## config.mk

```make
export PLATFORM = ihp-sg13g2
export DESIGN_NAME = fp_mant_normalizer
export DESIGN_NICKNAME = d
export VERILOG_FILES = /design/src/rtl/fp_pkg.sv /design/src/rtl/fp_exp_adj.sv /design/src/rtl/fp_mant_normalizer.sv
export SDC_FILE = /design/constraint.sdc
export NUM_CORES = 1
export LEC_CHECK = 0
export BUFFER_PORTS_ARGS = -buffer_cell sg13g2_buf_2
export CAP_MARGIN = 20
export CORE_ASPECT_RATIO = 2
export CORE_MARGIN = 20
export CORE_UTILIZATION = 50
export DETAILED_ROUTE_END_ITERATION = 7
export PLACE_DENSITY_LB_ADDON = 0.08
export SYNTH_ARGS = -nofsm -noshare
export SYNTH_HDL_FRONTEND = slang
export SYNTH_SLANG_ARGS = --single-unit
```

## constraint.sdc

```tcl
create_clock -name clk -period 1.5 [get_ports clk]
set_input_delay 0.075 -clock clk [delete_from_list [all_inputs] [get_ports clk]]
set_output_delay 0.075 -clock clk [all_outputs]
set_load 0.02 [all_outputs]
```

## src/rtl/fp_pkg.sv

```systemverilog
// Shared floating-point definitions for the adder datapath stages.
// Holds widths, the normalizer state encoding and the packed result word.
package fp_pkg;

  localparam int MANT_W  = 23;
  localparam int EXP_W   = 8;
  localparam int EXP_MAX = 2**EXP_W - 1;

  typedef enum logic [1:0] {
    IDLE = 2'd0,
    NORM = 2'd1,
    DONE = 2'd2
  } norm_state_t;

  typedef struct packed {
    logic              sign;
    logic [EXP_W-1:0]  exp;
    logic [MANT_W-1:0] frac;
  } fp_result_t;

endpackage

```

## src/rtl/fp_exp_adj.sv

```systemverilog
// Exponent increment/decrement with saturation at the all-ones (inf) code.
// Arithmetic runs one bit wider so the increment carry-out is visible.
module fp_exp_adj
  import fp_pkg::*;
#(
  parameter int EXP_W = fp_pkg::EXP_W
) (
  input  logic [EXP_W-1:0] i_exp,
  input  logic             i_inc,
  input  logic             i_dec,
  output logic [EXP_W-1:0] o_exp,
  output logic             o_hit_max,
  output logic             o_at_one
);

  localparam logic [EXP_W:0] LP_ONE = (EXP_W+1)'(1);
  localparam logic [EXP_W:0] LP_MAX = {1'b0, {EXP_W{1'b1}}};

  logic [EXP_W:0] w_wide;
  logic [EXP_W:0] w_next;

  assign w_wide = {1'b0, i_exp};

  always_comb begin
    // NOTE: default first so no latch is inferred on the untaken paths
    w_next = w_wide;
    if (i_inc) begin
      w_next = w_wide + LP_ONE;
    end else if (i_dec && (i_exp != '0)) begin
      w_next = w_wide - LP_ONE;
    end
  end

  assign o_hit_max = i_inc && (w_next >= LP_MAX);
  assign o_exp     = o_hit_max ? LP_MAX[EXP_W-1:0] : w_next[EXP_W-1:0];
  assign o_at_one  = (i_exp == LP_ONE[EXP_W-1:0]);

endmodule

```

## src/rtl/fp_mant_normalizer.sv

```systemverilog
// Post-add normalization: one right shift on carry, or iterative left shifts
// until the hidden bit is set or the exponent bottoms out as a denormal.
module fp_mant_normalizer
  import fp_pkg::*;
#(
  parameter int MANT_W = fp_pkg::MANT_W,
  parameter int EXP_W  = fp_pkg::EXP_W
) (
  input  logic              clk,
  input  logic              reset,
  input  logic              in_valid,
  output logic              in_ready,
  input  logic [MANT_W+1:0] in_mant,
  input  logic [EXP_W-1:0]  in_exp,
  input  logic              in_sign,
  output logic              out_valid,
  input  logic              out_ready,
  output logic [MANT_W-1:0] out_mant,
  output logic [EXP_W-1:0]  out_exp,
  output logic              out_sign,
  output logic              out_zero,
  output logic              out_uflow,
  output logic              out_oflow
);

  norm_state_t       r_state;
  logic [MANT_W:0]   r_mant;
  logic [EXP_W-1:0]  r_exp;
  logic              r_sign;
  logic              r_zero;
  logic              r_uflow;
  logic              r_oflow;
  logic              r_out_valid;

  logic [EXP_W-1:0]  w_adj_in;
  logic              w_inc;
  logic              w_dec;
  logic [EXP_W-1:0]  w_exp_next;
  logic              w_hit_max;
  logic              w_at_one;
  logic              w_carry;
  logic              w_mant_zero;

  assign w_carry     = in_mant[MANT_W+1];
  assign w_mant_zero = (in_mant == '0);

  // One adjuster serves both the accept-time increment and the NORM decrement.
  assign w_adj_in = (r_state == IDLE) ? in_exp : r_exp;
  assign w_inc    = (r_state == IDLE) && w_carry;
  assign w_dec    = (r_state == NORM) && !r_mant[MANT_W] && !w_at_one;

  fp_exp_adj #(.EXP_W(EXP_W)) u_exp_adj (
    .i_exp     (w_adj_in),
    .i_inc     (w_inc),
    .i_dec     (w_dec),
    .o_exp     (w_exp_next),
    .o_hit_max (w_hit_max),
    .o_at_one  (w_at_one)
  );

  // NOTE: non-blocking assignments so every branch sees pre-edge register values
  always_ff @(posedge clk) begin
    if (reset) begin
      r_state     <= IDLE;
      r_mant      <= '0;
      r_exp       <= '0;
      r_sign      <= 1'b0;
      r_zero      <= 1'b0;
      r_uflow     <= 1'b0;
      r_oflow     <= 1'b0;
      r_out_valid <= 1'b0;
    end else begin
      case (r_state)
        IDLE: begin
          if (in_valid) begin
            r_sign  <= in_sign;
            r_zero  <= 1'b0;
            r_uflow <= 1'b0;
            r_oflow <= 1'b0;
            if (w_mant_zero) begin
              r_mant  <= '0;
              r_exp   <= '0;
              r_zero  <= 1'b1;
              r_state <= DONE;
            end else if (w_carry) begin
              r_exp   <= w_exp_next;
              r_state <= DONE;
              if (w_hit_max) begin
                r_mant  <= {1'b1, {MANT_W{1'b0}}};
                r_oflow <= 1'b1;
              end else begin
                r_mant <= in_mant[MANT_W+1:1];
              end
            end else if (in_exp == '0) begin
              r_mant  <= in_mant[MANT_W:0];
              r_exp   <= '0;
              r_state <= DONE;
            end else begin
              r_mant  <= in_mant[MANT_W:0];
              r_exp   <= in_exp;
              r_state <= NORM;
            end
          end
        end
        NORM: begin
          if (r_mant[MANT_W]) begin
            r_state <= DONE;
          end else if (w_at_one) begin
            // Stop shifting: exponent 0 marks the denormal encoding.
            r_exp   <= '0;
            r_uflow <= 1'b1;
            r_state <= DONE;
          end else begin
            r_mant <= {r_mant[MANT_W-1:0], 1'b0};
            r_exp  <= w_exp_next;
          end
        end
        DONE: begin
          if (!r_out_valid) begin
            r_out_valid <= 1'b1;
          end else if (out_ready) begin
            r_out_valid <= 1'b0;
            r_state     <= IDLE;
          end
        end
        default: r_state <= IDLE;
      endcase
    end
  end

  assign in_ready  = (r_state == IDLE);
  assign out_valid = r_out_valid;
  assign out_mant  = r_mant[MANT_W-1:0];
  assign out_exp   = r_exp;
  assign out_sign  = r_sign;
  assign out_zero  = r_zero;
  assign out_uflow = r_uflow;
  assign out_oflow = r_oflow;

endmodule

```

==> flow_summary.yaml, run 1 <==
pwr:
  switchingPower_uw: 850
  p_leak_uw: 0.207
  p_clk_share_pct: 16.8
  irDropWorstVdd_uv: 6290
  p_comb_share_pct: 31.0
  p_total_uw: 3110
  powerDensity_nw_per_um2: 451
  p_int_uw: 2260
  pwr-share-seq_pct: 52.1
  switching_share_pct: 27.3
logic_synthesis:
  synth-simple-area-share_pct: 21.6
  syn_inst: 360
  synth_xor_area_share_pct: 1.72
  synth_area_per_cell_um2: 14.1
  yosys_warnings: 1
  yosysTopAreaCell: "dfrbpq_1"
  ys_ff_latch: 39
  synth_comb_area_leader: "compound AO/OA/AOI/OAI gates"
  seq_area_frac_synth_pct: 37.6
  synth.area.mux_share_pct: 1.79
  netlist_area_um2: 5080
  synth.top_cell.area_share_pct: 37.6
  synth_compound_area_share_pct: 27.1
  synth_top_cells_by_area: "dfrbpq_1 38%, a21oi_1 9.3%, a21o_1 6.0%"
  yosysUniqueCellTypes: 32
sta:
  slew_violations: 0
  finalCriticalPeriod_ns: 1.63
  hold_slack_ns: 0.0453
  hold_violations: 0
  tightest_slew_ns: 0.268
  fin_crit_sh_pct: 109
  fmax_mhz: 612
  worst_slack_ns: -0.134
  setup_viol: 27
  maxSlewHeadroom_pct: 89.3
  final.setup_skew_ns: 0.0113
  drv_fanout: 0
  rsz0062_at_grt: "yes"
drt:
  routed_via_density: 5.91
  wl_metal4_mm: 1.57
  drc: 0
  finalWirelength_mm: 14.1
  wl_metal3_mm: 4.70
  avgRoutedWirePerCell_um: 25.3
  drtPass1Iterations: 4
  wl_metal2_mm: 7.79
  drtIter0Drc: 235
  ant_nets: 0
  dr_total_vias: 3279
grt:
  overflow: 0
  grt_pass1_vias: 3078
  grt_usage_pct: 9.56
  antenna_found_initial: 0
  grt_pass1_wl_mm: 21.2
  grt_start_max_net_pins: 9
die:
  taps: 0
  core_area_um2: 9670
  die_area_um2: 20300
  core.rowCount: 36
  start_util_pct: 52.5
  dieWidth_um: 111
  ios: 75
  fp.dieH_um: 183
cells_and_area:
  drive_gt1_share_pct: 25.0
  design_area_um2: 6910
  fillCellCount: 506
  fin_nets: 588
  fin_util_pct: 71.5
  mostFrequentLayoutCells: "93 x buf_2, 85 x buf_1, 45 x a21oi_1"
  diodes: 0
  area_growth_pct: 36.1
  mostFrequentLayoutCell: "buf_2"
setup_path:
  critPathArrivalTime_ns: 1.72
  r2r_slack_ns: -0.13
  critPathKind: "reg -> reg"
  crit_fanout: 8
  crit_start: "r_state[0]"
  regToRegStartpoint: "r_state[0]"
  r2r_cells: 10
  timing.rr.end: "r_mant[18]"
  start_kind: "flip-flop"
  worstSetupEndpoint: "r_mant[18]"
  critPathRequiredTime_ns: 1.58
  end_kind: "flip-flop"
min_path:
  min_path_cells: 2
  holdCritPathClass: "in -> reg"
place:
  port_buffers: 74
  hpwl_mm: 11.5
  dpl_cell_area_um2: 6400
  gp_congestion: 0.544
clock_tree:
  htreeDepth: 3
  insertion_delay_ns: 0.23
  cts.sinks: 39
  cts_tree: "built"
  clkTransAtPathRegs_ns: 0.04
  clockRootBuffer: "buf_4"
  numCtsBuffers: 9
  clock_path_buffers: 2
run:
  cap_violations: 0
outcome:
  violations: "setup timing"
  run_status: "complete, but fails checks"
synth_stat cells:
| cell type | count |
|---|---|
| and4_1 | 4 |
| nor2b_1 | 4 |
| buf_8 | 2 |
| nor4_1 | 9 |
| mux2_1 | 5 |
| a21o_1 | 24 |
| xnor2_1 | 1 |
| nand3_1 | 4 |
| xor2_1 | 5 |
| buf_16 | 1 |
| buf_2 | 10 |
| nor3_1 | 6 |
| o21ai_1 | 18 |
| and2_1 | 10 |
| dfrbpq_1 | 39 |
| nor2_1 | 23 |
| a21oi_1 | 52 |
| nand2_1 | 30 |
| nand3b_1 | 7 |
| nand2b_1 | 8 |
| inv_2 | 1 |
| tiehi | 1 |
| inv_1 | 15 |
| nand4_1 | 7 |
| buf_1 | 33 |
| a22oi_1 | 20 |
| or4_2 | 1 |
| nor4_2 | 2 |
| or2_2 | 1 |
| and3_1 | 1 |
| a221oi_1 | 15 |
| or4_1 | 1 |
repair_timing:
action                                 in CTS  in global routing
hold buffers                                0                  1
pin swaps                                  16                 11
setup buffers                               5                 14
endpoints found under the hold margin       0                  1
resized for setup                          14                 25
setup endpoints to repair                  30                 33
sequential cells by signal (all words and copies together) (netlist names):
signal	flops
out_sign	1
out_oflow	1
r_mant	24
out_zero	1
out_exp	8
out_valid	1
out_uflow	1
r_state	2
critical path: stages, from the launching register on:
cell and delay [ns]:
dfrbpq_2 0.21, nor4_2 0.16, a21o_1 0.13, nand3_1 0.13, buf_2 0.12, a21o_1 0.13
o21ai_1 0.15, buf_2 0.16, buf_8 0.10, a221oi_1 0.04, a221oi_1 0.16
routing by layer:
metal | GRT usage [%] | vias up | share of wire [%]
Metal1 | - | 1659 | -
Metal2 | 27.7 | 1430 | 55
Metal3 | 11.1 | 190 | 33
Metal4 | 1.79 | 0 | 11
Metal5 | 0 | - | 0
through the flow:
step	TNS (ns)	worst slack, ns	instances
2_1_floorplan	-0.576	-0.0536	398
3_5_place_dp	-3.62	-0.187	520
6_report	-2.61	-0.134	555
4_1_cts	-2.51	-0.122	541
5_1_grt	-5.24	-0.221	555
3_3_place_gp	-2.48	-0.124	520
cells by family after synthesis:
logic type	Yosys count
AO/OA/AOI/OAI	129
XOR/XNOR	6
buffers and inverters	62
flip-flops	39
multiplexers	5
other	1
AND/OR/NAND/NOR	118
worst min-delay path by stage:
stage	slack, ns	startpoint	to
floorplan	0.18	in_sign	out_sign
global placement	0.25	in_sign	out_sign
detailed placement	0.26	in_sign	out_sign
CTS	0.003	in_sign	out_sign
global route	0.02	in_mant[4]	r_mant[3]
finish	0.05	reset	out_valid
layout make-up:
class	instances	area (µm²)	area share [%]
Timing Repair Buffer	187	1720	24.9
Tie cell	39	283	4.10
Inverter	16	90.7	1.31
Sequential cell	39	1910	27.7
Clock buffer	15	174	2.52
Clock inverter	1	5.44	0.0788
Multi-Input combinational cell	258	2720	39.4
power groups by stage:
stage / Sequential, µW / Clock [µW] / Combinational [µW]
2_1_floorplan: 1660 / 0 / 493
3_3_place_gp: 1630 / 0 / 876
3_5_place_dp: 1640 / 0 / 888
4_1_cts: 1620 / 539 / 910
5_1_grt: 1630 / 585 / 1050
6_report: 1620 / 524 / 965
(Power assumes the default switching activity.)
==> run 2, diff against run 1 <==
--- a/config.mk
+++ b/config.mk
@@ -10,8 +10,11 @@
 export CORE_ASPECT_RATIO = 2
 export CORE_MARGIN = 20
 export CORE_UTILIZATION = 50
+export CTS_CLUSTER_DIAMETER = 80
 export DETAILED_ROUTE_END_ITERATION = 7
+export GPL_ROUTABILITY_DRIVEN = 0
 export PLACE_DENSITY_LB_ADDON = 0.08
+export SETUP_SLACK_MARGIN = 0.05
 export SYNTH_ARGS = -nofsm -noshare
 export SYNTH_HDL_FRONTEND = slang
 export SYNTH_SLANG_ARGS = --single-unit
==> run 2 against run 1 <==
  * The flow still finishes with violations (setup timing)
  * Clock power rose by 1%
  * Final cell count fell by 0.36%
  * Sequential power barely moved
  * Largest power group unchanged
  * Critical endpoint is now r_mant[15]
==> flow_summary.yaml, run 2 (synthesized netlist as in run 1, its figures left out) <==
outcome:
  run_status: "complete, but fails checks"
  violations: "setup timing"
setup_path:
  r2r_slack_ns: -0.14
  critPathKind: "reg -> reg"
  slowest_stage: "dfrbpq_2"
  start_kind: "flip-flop"
  worst-path-buf-inv: 1
  critPathTopFamily: "simple AND/OR/NAND/NOR gates"
  timing.rr.end: "r_mant[15]"
  crit_path_cell_trace: "nor4_1 -> a21o_1 -> nand3_1 -> a22oi_1 -> xor2_1 -> or4_1 -> and4_2 -> buf_8 -> a21o_1"
  critPathMaxStageDelay_ns: 0.21
  r2r_cells: 9
  critPathArrivalTime_ns: 1.75
  regToRegStartpoint: "r_state[0]"
  end_kind: "flip-flop"
  critPathRequiredTime_ns: 1.61
  crit_fanout: 8
  cpMostUsedCell: "a21o_1"
cells_and_area:
  mostFrequentLayoutCells: "94 x buf_2, 84 x buf_1, 39 x tiehi"
  fin_nets: 586
  largest_register_ffs: 24
  fillCellCount: 519
  design_area_um2: 7010
  mostFrequentLayoutCell: "buf_2"
  diodes: 0
  area_growth_pct: 38.0
  drive_gt1_share_pct: 30.0
  largest_register: "r_mant"
die:
  die_area_um2: 20300
  fp.dieH_um: 183
  start_util_pct: 52.5
  taps: 0
  core_area_um2: 9670
  core.rowCount: 36
  dieWidth_um: 111
  ios: 75
grt:
  grt_pass1_wl_mm: 20.9
  grt_usage_pct: 9.47
  overflow: 0
  grt_start_max_net_pins: 9
  antenna_found_initial: 0
  grt_pass1_vias: 3088
drt:
  drtPass1Iterations: 5
  ant_nets: 0
  dr_total_vias: 3333
  wl_metal2_mm: 8.00
  drtIter0Drc: 276
  drc: 0
  wl_metal4_mm: 1.21
  avgRoutedWirePerCell_um: 25.4
  finalWirelength_mm: 14.1
  wl_metal3_mm: 4.84
  routed_via_density: 6.03
min_path:
  holdPathEnd: "out_sign"
  holdCritPathClass: "in -> reg"
  hold_start: "in_sign"
  min_path_cells: 3
place:
  port_buffers: 74
  place_ws_ns: -0.169
  dpl_cell_area_um2: 6420
  hpwl_mm: 11.4
clock_tree:
  clockRootBuffer: "buf_4"
  numCtsBuffers: 9
  insertion_delay_ns: 0.24
  clkTransAtPathRegs_ns: 0.04
  cts_tree: "built"
  clock_path_buffers: 2
  cts_hold_repair.buffers: 0
  cts.sinks: 39
  htreeDepth: 3
pwr:
  p_leak_uw: 0.201
  irDropWorstVdd_uv: 5430
  p_total_uw: 3150
  powerDensity_nw_per_um2: 449
sta:
  final.setup_skew_ns: 0.0103
  maxSlewHeadroom_pct: 90.8
  finalCriticalPeriod_ns: 1.64
  slew_violations: 0
  tightest_slew_ns: 0.230
  fmax_mhz: 610
  setup_viol: 25
  rsz0062_at_grt: "yes"
  drv_fanout: 0
  hold_violations: 0
  fin_crit_sh_pct: 109
  worst_slack_ns: -0.139
run:
  cap_violations: 0
## run 2: cell count changes in the layout (fill, tap and decap cells not counted), moves of 3 or more
cell / change
nor3_2: +3
a21oi_1: -16
nor2_2: +3
nand2_2: +4
nor3_1: -3
nand2_1: -4
a21oi_2: +16
nor2_1: -3
## run 2: cell type report
cell class	instances	area, µm²	area share (%)
clock buffer	15	174	2.49
tie	39	283	4.04
sequential	39	1910	27.3
multi-input combinational	258	2850	40.7
timing repair buffer	185	1690	24.1
inverter	16	90.7	1.29
clock inverter	1	5.44	0.0777
## run 2: tightest hold or removal path: stages
cell and delay, ns:
buf_2 0.06, nand2_1 0.03, a21oi_1 0.05
## run 2: worst max path at each step
stage,start,endpoint,slack (ns),cells past startpoint
final,r_state[0],r_mant[15],-0.14,9
after global routing,r_state[1],r_mant[18],-0.21,11
after CTS,r_state[1],r_mant[15],-0.16,9
after detailed placement,r_state[0],r_mant[3],-0.17,9
after global placement,r_state[0],r_mant[6],-0.13,9
after floorplan,r_state[1],r_mant[10],-0.05,11
## run 2: layer usage
layer | global-route usage [%] | part of all wire [%] | vias to the layer above
Metal1 | - | - | 1656
Metal2 | 28.2 | 57 | 1509
Metal3 | 11.1 | 34 | 166
Metal4 | 0.846 | 8.6 | 2
Metal5 | 0 | 0.078 | -
## run 2: power by group
part	internal [µW]	total, µW	switching (µW)
Sequential	1570	1620	57.6
Clock	267	529	262
Combinational	440	994	554
## run 2: timing repair
item                                    in CTS  in global routing
hold endpoints to repair                     0                  0
gates resized for setup                     19                 48
setup buffers                               10                  7
endpoints found under the setup margin      34                 35
pin swaps                                   14                 26
## run 2: through the flow
step	utilization (%)	hold slack, ns	cells	setup TNS [ns]
6_report	72.5	0.0211	553	-2.64
5_1_grt	72.5	0.00828	553	-4.66
4_1_cts	69.9	0.00548	549	-3.03
3_5_place_dp	66.4	0.257	525	-3.54
3_3_place_gp	66.4	0.248	525	-2.72
2_1_floorplan	-	0.181	398	-0.575
==> run 3, diff against run 2 <==
==> constraint.sdc (replaced) <==
create_clock -name clk -period 1.5 [get_ports clk]
set_input_delay 0.225 -clock clk [delete_from_list [all_inputs] [get_ports clk]]
set_output_delay 0.225 -clock clk [all_outputs]
set_load 0.02 [all_outputs]
==> run 3 against run 2 <==
  * The flow still finishes with violations (setup timing)
  * Setup slack worse by 0.055 ns
  * Sequential cell count unchanged
  * Count of clock-buffer cells in the layout unchanged
  * Combinational power about the same
  * Design area up 0.44%
  * Routed wire length up 0.46%
  * Critical path type unchanged
  * Critical endpoint is now r_mant[11]
  * Largest power group unchanged
==> flow_summary.yaml, run 3 (synthesized netlist as in run 1, its figures left out) <==
drt:
  drtIter0Drc: 258
  wl_metal3_mm: 4.83
  dr_total_vias: 3413
  wl_metal2_mm: 7.64
  avgRoutedWirePerCell_um: 25.0
  ant_nets: 0
  finalWirelength_mm: 14.1
  drtPass1Iterations: 4
  routed_via_density: 6.05
  wl_metal4_mm: 1.65
  drc: 0
sta:
  worst_slack_ns: -0.194
  finalCriticalPeriod_ns: 1.69
  slew_violations: 0
  rsz0062_at_grt: "yes"
  setup_viol: 27
  final.setup_skew_ns: 0.0110
  hold_violations: 0
  tightest_slew_ns: 0.276
  fmax_mhz: 590
  drv_fanout: 0
  fin_crit_sh_pct: 113
  maxSlewHeadroom_pct: 89.0
  tns_ns: -4.15
cells_and_area:
  largest_register_ffs: 24
  mostFrequentLayoutCell: "buf_1"
  largest_register: "r_mant"
  area_growth_pct: 38.6
  drive_gt1_share_pct: 25.7
  diodes: 0
  fin_nets: 597
  mostFrequentLayoutCells: "96 x buf_1, 91 x buf_2, 40 x a21oi_1"
grt:
  grt_usage_pct: 9.62
  antenna_found_initial: 0
  overflow: 0
  grt_pass1_vias: 3159
  grt_start_max_net_pins: 9
  grt_pass1_wl_mm: 21.3
pwr:
  p_leak_uw: 0.204
  powerDensity_nw_per_um2: 448
  irDropWorstVdd_uv: 5940
clock_tree:
  clock_path_buffers: 2
  numCtsBuffers: 9
  insertion_delay_ns: 0.23
  htreeDepth: 3
  clockRootBuffer: "buf_4"
  cts_tree: "built"
  cts_hold_repair.buffers: 0
  cts.sinks: 39
  clkTransAtPathRegs_ns: 0.05
die:
  core.rowCount: 36
  ios: 75
  core_area_um2: 9670
  start_util_pct: 52.5
  fp.dieH_um: 183
  dieWidth_um: 111
  die_area_um2: 20300
  taps: 0
setup_path:
  critPathRequiredTime_ns: 1.61
  critPathArrivalTime_ns: 1.81
  end_kind: "flip-flop"
  critPathKind: "reg -> reg"
  start_kind: "flip-flop"
  crit_fanout: 8
place:
  hpwl_mm: 11.6
  port_buffers: 74
  place_ws_ns: -0.184
min_path:
  holdCritPathClass: "in -> reg"
outcome:
  run_status: "complete, but fails checks"
  violations: "setup timing"
run:
  cap_violations: 0
-- run 3: cell type report --
type / instances / area [µm²]
Clock buffer: 15 / 174
Inverter: 16 / 88.9
Fill cell: 503 / 2630
Multi-Input combinational cell: 258 / 2760
Timing Repair Buffer: 196 / 1810
Sequential cell: 39 / 1910
Clock inverter: 1 / 5.44
Tie cell: 39 / 283
-- run 3: final timing paths --
check	endpoint	startpoint	slack [ns]	cells after the start
min	out_sign	in_sign	0.19	3
max reg2reg	r_mant[11]	r_state[1]	-0.19	11
min reg2reg	out_zero	out_zero	0.30	2
max	r_mant[11]	r_state[1]	-0.19	11
-- run 3: through the flow --
stage | hold WS, ns | area, µm² | instances | power [µW] | utilization, %
after global placement | 0.287 | 6550 | 536 | 2540 | 67.8
final | 0.189 | 7040 | 564 | 3150 | 72.8
after floorplan | 0.290 | 5440 | 398 | 2170 | -
after global routing | 0.178 | 7040 | 564 | 3290 | 72.8
after detailed placement | 0.295 | 6550 | 536 | 2560 | 67.8
after CTS | 0.172 | 6850 | 560 | 3100 | 70.9
-- run 3: metal layers --
metal / GRT usage [%] / share of wire, % / vias to the layer above
Metal1: - / - / 1679
Metal2: 28.4 / 54 / 1525
Metal3: 11.0 / 34 / 207
Metal4: 1.50 / 12 / 2
Metal5: 0 / 0.0071 / -
-- run 3: timing repair --
item	CTS	global route
resized for setup	15	31
pin swaps	9	13
setup endpoints to repair	32	36
setup buffers	10	7
-- run 3: report_power, final --
group          internal [µW]  switching (µW)
logic                    448             549
clock network            267             267
registers               1570            55.5
-- run 3: critical path: stages (launching register included) --
cell,delay [ns]
dfrbpq_2,0.20
buf_1,0.08
nor4_2,0.16
a21o_1,0.12
nand3_1,0.14
buf_1,0.11
a22oi_1,0.08
xor2_1,0.16
or4_1,0.12
and4_2,0.21
buf_8,0.11
a21o_1,0.10
